**src/rtl/dmem_arbiter.sv**
```systemverilog
// Two-requester round-robin front end for a single-port data memory: one command in flight, 3 cycles each.
// Legality (width code, alignment) is checked on the latched command; errored commands never write memory.
module dmem_arbiter #(
    parameter int unsigned PRIO_INIT = 0
) (
    input  logic        clk,
    input  logic        rst,
    input  logic        m0_req_valid,
    output logic        m0_req_ready,
    input  logic        m0_req_we,
    input  logic [2:0]  m0_req_funct3,
    input  logic [31:0] m0_req_addr,
    input  logic [31:0] m0_req_wdata,
    output logic        m0_rsp_valid,
    output logic        m0_rsp_err,
    output logic [31:0] m0_rsp_rdata,
    input  logic        m1_req_valid,
    output logic        m1_req_ready,
    input  logic        m1_req_we,
    input  logic [2:0]  m1_req_funct3,
    input  logic [31:0] m1_req_addr,
    input  logic [31:0] m1_req_wdata,
    output logic        m1_rsp_valid,
    output logic        m1_rsp_err,
    output logic [31:0] m1_rsp_rdata,
    output logic        mem_we,
    output logic [2:0]  mem_funct3,
    output logic [31:0] mem_a,
    output logic [31:0] mem_wd,
    input  logic [31:0] mem_rd
);

    typedef enum logic [1:0] {IDLE, BUSY, RESP} state_t;

    state_t      state, state_nxt;
    logic        ptr;
    logic        owner;
    logic        cmd_we;
    logic [2:0]  cmd_funct3;
    logic [31:0] cmd_addr;
    logic [31:0] cmd_wdata;
    logic        rsp_err_q;
    logic [31:0] rsp_rdata_q;

    logic any_req;
    logic win;
    logic accept;
    logic legal_f3;
    logic aligned;
    logic cmd_ok;
    logic busy_out;
    logic resp_out;

    // Winner index: pointer breaks the tie only when both are requesting.
    assign any_req = m0_req_valid | m1_req_valid;
    assign win     = (m0_req_valid && m1_req_valid) ? ptr : m1_req_valid;
    assign accept  = (state == IDLE) && any_req && !rst;

    assign m0_req_ready = accept && !win;
    assign m1_req_ready = accept && win;

    always_comb begin
        legal_f3 = 1'b0;
        aligned  = 1'b1;
        if (cmd_we) begin
            legal_f3 = (cmd_funct3 == 3'b000) || (cmd_funct3 == 3'b001) || (cmd_funct3 == 3'b010);
        end else begin
            legal_f3 = (cmd_funct3 == 3'b000) || (cmd_funct3 == 3'b001) || (cmd_funct3 == 3'b010) ||
                       (cmd_funct3 == 3'b100) || (cmd_funct3 == 3'b101);
        end
        case (cmd_funct3)
            3'b001, 3'b101: aligned = !cmd_addr[0];
            3'b010:         aligned = (cmd_addr[1:0] == 2'b00);
            default:        aligned = 1'b1;
        endcase
    end

    assign cmd_ok = legal_f3 && aligned;

    // Memory port and response outputs are all forced low while rst is high.
    assign busy_out   = (state == BUSY) && !rst;
    assign mem_we     = busy_out && cmd_we && cmd_ok;
    assign mem_funct3 = busy_out ? cmd_funct3 : 3'b000;
    assign mem_a      = busy_out ? cmd_addr : 32'd0;
    assign mem_wd     = busy_out ? cmd_wdata : 32'd0;

    assign resp_out     = (state == RESP) && !rst;
    assign m0_rsp_valid = resp_out && !owner;
    assign m1_rsp_valid = resp_out && owner;
    assign m0_rsp_err   = m0_rsp_valid && rsp_err_q;
    assign m1_rsp_err   = m1_rsp_valid && rsp_err_q;
    assign m0_rsp_rdata = m0_rsp_valid ? rsp_rdata_q : 32'd0;
    assign m1_rsp_rdata = m1_rsp_valid ? rsp_rdata_q : 32'd0;

    always_comb begin
        state_nxt = state;
        case (state)
            IDLE:    if (any_req) state_nxt = BUSY;
            BUSY:    state_nxt = RESP;
            RESP:    state_nxt = IDLE;
            default: state_nxt = IDLE;
        endcase
    end

    always_ff @(posedge clk) begin
        if (rst) begin
            state       <= IDLE;
            ptr         <= (PRIO_INIT != 0);
            owner       <= 1'b0;
            cmd_we      <= 1'b0;
            cmd_funct3  <= 3'b000;
            cmd_addr    <= 32'd0;
            cmd_wdata   <= 32'd0;
            rsp_err_q   <= 1'b0;
            rsp_rdata_q <= 32'd0;
        end else begin
            state <= state_nxt;
            if (accept) begin
                owner      <= win;
                ptr        <= !win;
                cmd_we     <= win ? m1_req_we     : m0_req_we;
                cmd_funct3 <= win ? m1_req_funct3 : m0_req_funct3;
                cmd_addr   <= win ? m1_req_addr   : m0_req_addr;
                cmd_wdata  <= win ? m1_req_wdata  : m0_req_wdata;
            end
            if (state == BUSY) begin
                rsp_err_q   <= !cmd_ok;
                rsp_rdata_q <= (cmd_ok && !cmd_we) ? mem_rd : 32'd0;
            end
        end
    end

endmodule

```
**config.mk**
```make
export PLATFORM = asap7
export DESIGN_NAME = dmem_arbiter
export DESIGN_NICKNAME = d
export VERILOG_FILES = /design/src/rtl/dmem_arbiter.sv
export SDC_FILE = /design/constraint.sdc
export NUM_CORES = 1
export LEC_CHECK = 0
export BUFFER_PORTS_ARGS = -buffer_cell BUFx2_ASAP7_75t_R
export CAP_MARGIN = 20
export CORE_ASPECT_RATIO = 0.6
export CORE_MARGIN = 1
export CORE_UTILIZATION = 44
export CORNER = TC
export CTS_BUF_LIST = BUFx4_ASAP7_75t_R BUFx8_ASAP7_75t_R
export CTS_CLUSTER_DIAMETER = 8
export DETAILED_ROUTE_END_ITERATION = 12
export PLACE_DENSITY = 0.83
export SLEW_MARGIN = 20
export SYNTH_ARGS = -nofsm -noshare
export SYNTH_HDL_FRONTEND = slang
export SYNTH_SLANG_ARGS = --single-unit
```
**constraint.sdc**
```tcl
# times in ps, capacitances in fF
create_clock -name clk -period 205 [get_ports clk]
set_input_delay 20.5 -clock clk [delete_from_list [all_inputs] [get_ports clk]]
set_output_delay 20.5 -clock clk [all_outputs]
set_load 2 [all_outputs]
```
; After elaboration in Yosys (flattened, before gate mapping)
; Cells that the tools add are included.
; Widths: inputs -> output; s select.
[totals]
regBits = 105
word_cells = 61
output_inout_bits = 138
inputBits = 172
[op_classes]
eq_ne = 7
n_bitwise = 1
muxes = 15
reduce_logical = 29
[ops]
columns = operator, n
row1 = $mux 32, 7
row2 = $logic_and 1x1->1, 15
row3 = $eq 3x3->1 const B, 2
row4 = $logic_not 1->1, 6
row5 = $mux 3, 2
row6 = $logic_not 2->1, 2
row7 = $logic_or 1x1->1, 4
row8 = $pmux 2 s2, 1
row9 = $eq 3x1->1 const B, 1
row10 = $eq 3x2->1 const B, 1
row11 = $logic_not 3->1, 1
row12 = $mux 1, 3
row13 = $eq 2x1->1 const B, 1
row14 = $eq 2x2->1 const B, 1
row15 = $mux 2, 1
row16 = $ne 2x2->1 const B, 1
row17 = $pmux 1 s2, 1
row18 = $reduce_or 2->1, 1
row19 = $or 1x1->1, 1

; Depth between registers and ports, before layout
[logic_depth]
word_depth = 9
depth_mapped = 7

; Worst setup path before layout
; No wires, ideal clock.
[synth_timing]
path_kind = reg2reg
start = register state[0]
end = register cmd_funct3[0]
arrival_ps = 215.1
path_slack_ps = -30.2
setup_time_ps = 20.1
path_buffers = 2
t_required_ps = 184.9
stages_incl_launch_ff = 7
path_cell_list = DFFHQNx1 -> INVx1 -> OR4x1 -> BUFx3 -> BUFx3 -> NAND2x1 -> OA211x2
[synth_between]
elab_chain_cells = 3
[synth_lines]
columns = element, line
row1 = "start, declared", 35  ; state_t state, state_nxt;
row2 = "start signal, assigned", 117  ; state <= state_nxt;
row3 = $logic_not 2->1, 57  ; assign accept = (state == IDLE) && any_req && !rst;
row4 = $logic_and 1x1->1 (2 in a row), 57
row5 = "end signal, assigned", 122  ; cmd_funct3 <= win ? m1_req_funct3 : m0_req_funct3;
row6 = "end, declared", 39  ; logic [2:0] cmd_funct3;
; Every way passes these cells.
; A chain may end at the register's enable or synchronous reset.

; Worst setup path in the final report
[layout_timing]
start = register state[0]
end = output m0_rsp_rdata[28]
[layout_between]
elab_chain_cells = 4
[layout_lines]
columns = element, line
row1 = $eq 2x2->1, 87  ; assign resp_out = (state == RESP) && !rst;
row2 = $logic_and 1x1->1, 87
row3 = $logic_and 1x1->1, 88  ; assign m0_rsp_valid = resp_out && !owner;
row4 = $mux 32, 92  ; assign m0_rsp_rdata = m0_rsp_valid ? rsp_rdata_q : 32'd0;
row5 = "end, declared", 16  ; output logic [31:0] m0_rsp_rdata,
; Every way passes these cells.

==> out/results.ini <==
[outcome]
status = finished with violations
violations = negative setup slack

[sta]
fmax_mhz = 3190
rsz0062_at_grt = true
timing.final.hold_violations = 0
tightest_slew_ps = 88.7
fin_hold_ws_ps = 3.54
drv_slew = 0
final.setup.worst_slack_ps = -109
relSlewSlack = 0.723
fin_skew_ps = 5.73
tns_ps = -19833
finalSetupViolCount = 242
finalCritPeriodShare = 1.53
period_minus_slack_ps = 314

[grt]
grt_pass1_vias = 8350
grt_usage = 0.144
grt_pass1_wl_um = 4440
grt_max_degree = 70
grt_overflow = 0

[power_and_ir_drop]
clkPwrFrac = 0.196
pwr-share-seq = 0.462
intPower_uw = 1110
p_comb_frac = 0.341
powerDensity_nw_per_um2 = 11100
vdd_drop_max_uv = 4180
p_leak_uw = 0.168
p_switching_uw = 490
p_sw_frac = 0.306

[die]
std_cell_rows = 38
dieWidth_um = 19.5
fp.dieH_um = 12.5
io_pins = 310
start_util = 0.451
coreArea_um2 = 179
die_area_um2 = 244

[route]
drt_iter0_drc = 251
wl_per_cell_um = 2.45
wl_m4_um = 453
drc_errors = 0
wl_m2_um = 1070
wl_m3_um = 1480
ant_nets = 0
first_pass_iters = 4
num_vias = 8961
vias_per_cell = 6.92
routed_wl_um = 3180

[synth]
synth_area_um2 = 80.8
ys_async_sr_fraction = 0
synth_ff_type = DFFHQNx1
yosysUniqueCellTypes = 23
syn_avg_cell_area_um2 = 0.121
synthCells = 668
yosysSeqAreaShare = 0.379
syn_nets = 840
synth-seq-cells = 105
yosysWarnings = 1

[critical_path]
crit_path_end_kind = primary output
critPathMaxFanout = 10
cp_data_arrival_time_ps = 293
critPathLaunchType = register
crit_type = reg -> out
required_ps = 185

[layout]
fillCellCount = 594
fin_nets = 1388
drive_above_1_share = 0.693
syn_to_final_growth_pct = 78.9
finalNonFillerCells = 1295
n_antenna_cell = 0
final_area_um2 = 145

[placement]
hpwl_um = 1790
dpl_cell_area_um2 = 108
dpl.cell_count = 1045
portBuffers = 309
gp_congestion = 0.590
place_ws_ps = -34.5

[clocking]
cts_tree = built
htree_levels = 3
clockRootBuffer = BUFx4
clkTransAtPathRegs_ps = 30
cts_sinks = 105
numCtsBuffers = 9
clockBufferDepth = 2
clkLatencyLatePin_ps = 68

[run]
cap_violations = 0

[min_path]
hold_path.class = in -> reg

[worst max-delay path, cell delays in order (launching register included)]
cell and delay [ps]:
DFFHQNx1 60, INVx1 15, BUFx3 21, OR4x2 56, BUFx6f 34, NOR2x1 16
BUFx3 22
[registers in the layout, indices dropped and copies added, names as in the netlist]
| name | cells |
|---|---|
| cmd_addr | 32 |
| cmd_funct3 | 3 |
| cmd_wdata | 32 |
| cmd_we | 1 |
| owner | 1 |
| ptr | 1 |
| rsp_err_q | 1 |
| rsp_rdata_q | 32 |
| state | 2 |
[power by group through the flow]
stage               combinational (uW)  sequential [uW]  clock (uW)
detailed placement                 357              751           0
finish                             546              740         314
floorplan                          254              747           0
CTS                                498              733         316
global placement                   353              751           0
global route                       565              742         332
[what timing repair did]
item,in CTS,in global routing
pin swaps,58,40
hold endpoints to repair,100,14
gates cloned,16,5
resized for setup,292,117
endpoints found under the setup margin,238,242
setup buffers,10,6
hold buffers,185,15
[per-layer routing]
metal | GRT usage | share of wire
M3 | 0.282 | 0.46
M2 | 0.315 | 0.34
M4 | 0.0645 | 0.14
M7 | 0 | 0
M5 | 0.0420 | 0.055
M6 | 0 | 0
[cell families (layout without fill, tap and decap cells)]
family	after synthesis	after routing	share of synthesized area
simple gates	279	279	0.304
compound gates	178	178	0.232
buf+inv	106	657	0.0859
flops	105	105	0.379
[synthesized netlist by cell type (3+ instances only)]
master / instances / area share
INVx1: 43 / 0.023
OA211x2: 67 / 0.097
AND2x2: 70 / 0.076
NOR2x1: 134 / 0.15
AO32x1: 32 / 0.046
BUFx3: 10 / 0.011
NAND2x1: 67 / 0.073
BUFx4f: 6 / 0.0087
AO21x1: 70 / 0.076
OR4x1: 3 / 0.0038
BUFx2: 45 / 0.041
OA21x2: 6 / 0.0076
DFFHQNx1: 105 / 0.38
[final timing paths]
kind | start | endpoint | slack, ps | cells past startpoint
setup reg to reg | state[0]$_SDFFE_PP0P_ | cmd_addr[4]$_SDFFE_PP0P_ | -81 | 9
hold reg to reg | ptr$_SDFFE_PP0P_ | ptr$_SDFFE_PP0P_ | 66 | 1
hold / removal | m0_req_addr[24] | cmd_addr[24]$_SDFFE_PP0P_ | 4 | 3
setup / recovery | state[0]$_SDFFE_PP0P_ | m0_rsp_rdata[28] | -109 | 6
[final cells by class]
cell class	count	area, um2	area share
Tap cell	76	2.22	0.0153
Timing Repair Buffer	599	60.1	0.416
Sequential cell	105	30.6	0.212
Inverter	44	2.07	0.0143
Clock inverter	4	0.365	0.00252
Clock buffer	10	1.09	0.00756
Multi-Input combinational cell	457	48.1	0.333
[through the flow]
stage                     utilization  power [uW]
after detailed placement        0.603        1110
after global routing            0.808        1640
after global placement          0.603        1100
final                           0.808        1600
after CTS                       0.765        1550
after floorplan                     -        1000
[cells in the final DEF (no fill, tap or decap), types with 3 or more instances in the layout]
cell type and count:
OA21x2 6, AND2x4 3, INVx1 41, AND2x2 68
NOR2x2 79, DFFHQNx1 105, OA211x2 67, BUFx2 382
BUFx12f 39, NOR2x1 55, BUFx4 9, BUFx6f 107
AO32x1 32, AO21x1 69, NAND2x1 67, BUFx3 68
(Power assumes the default switching activity.)
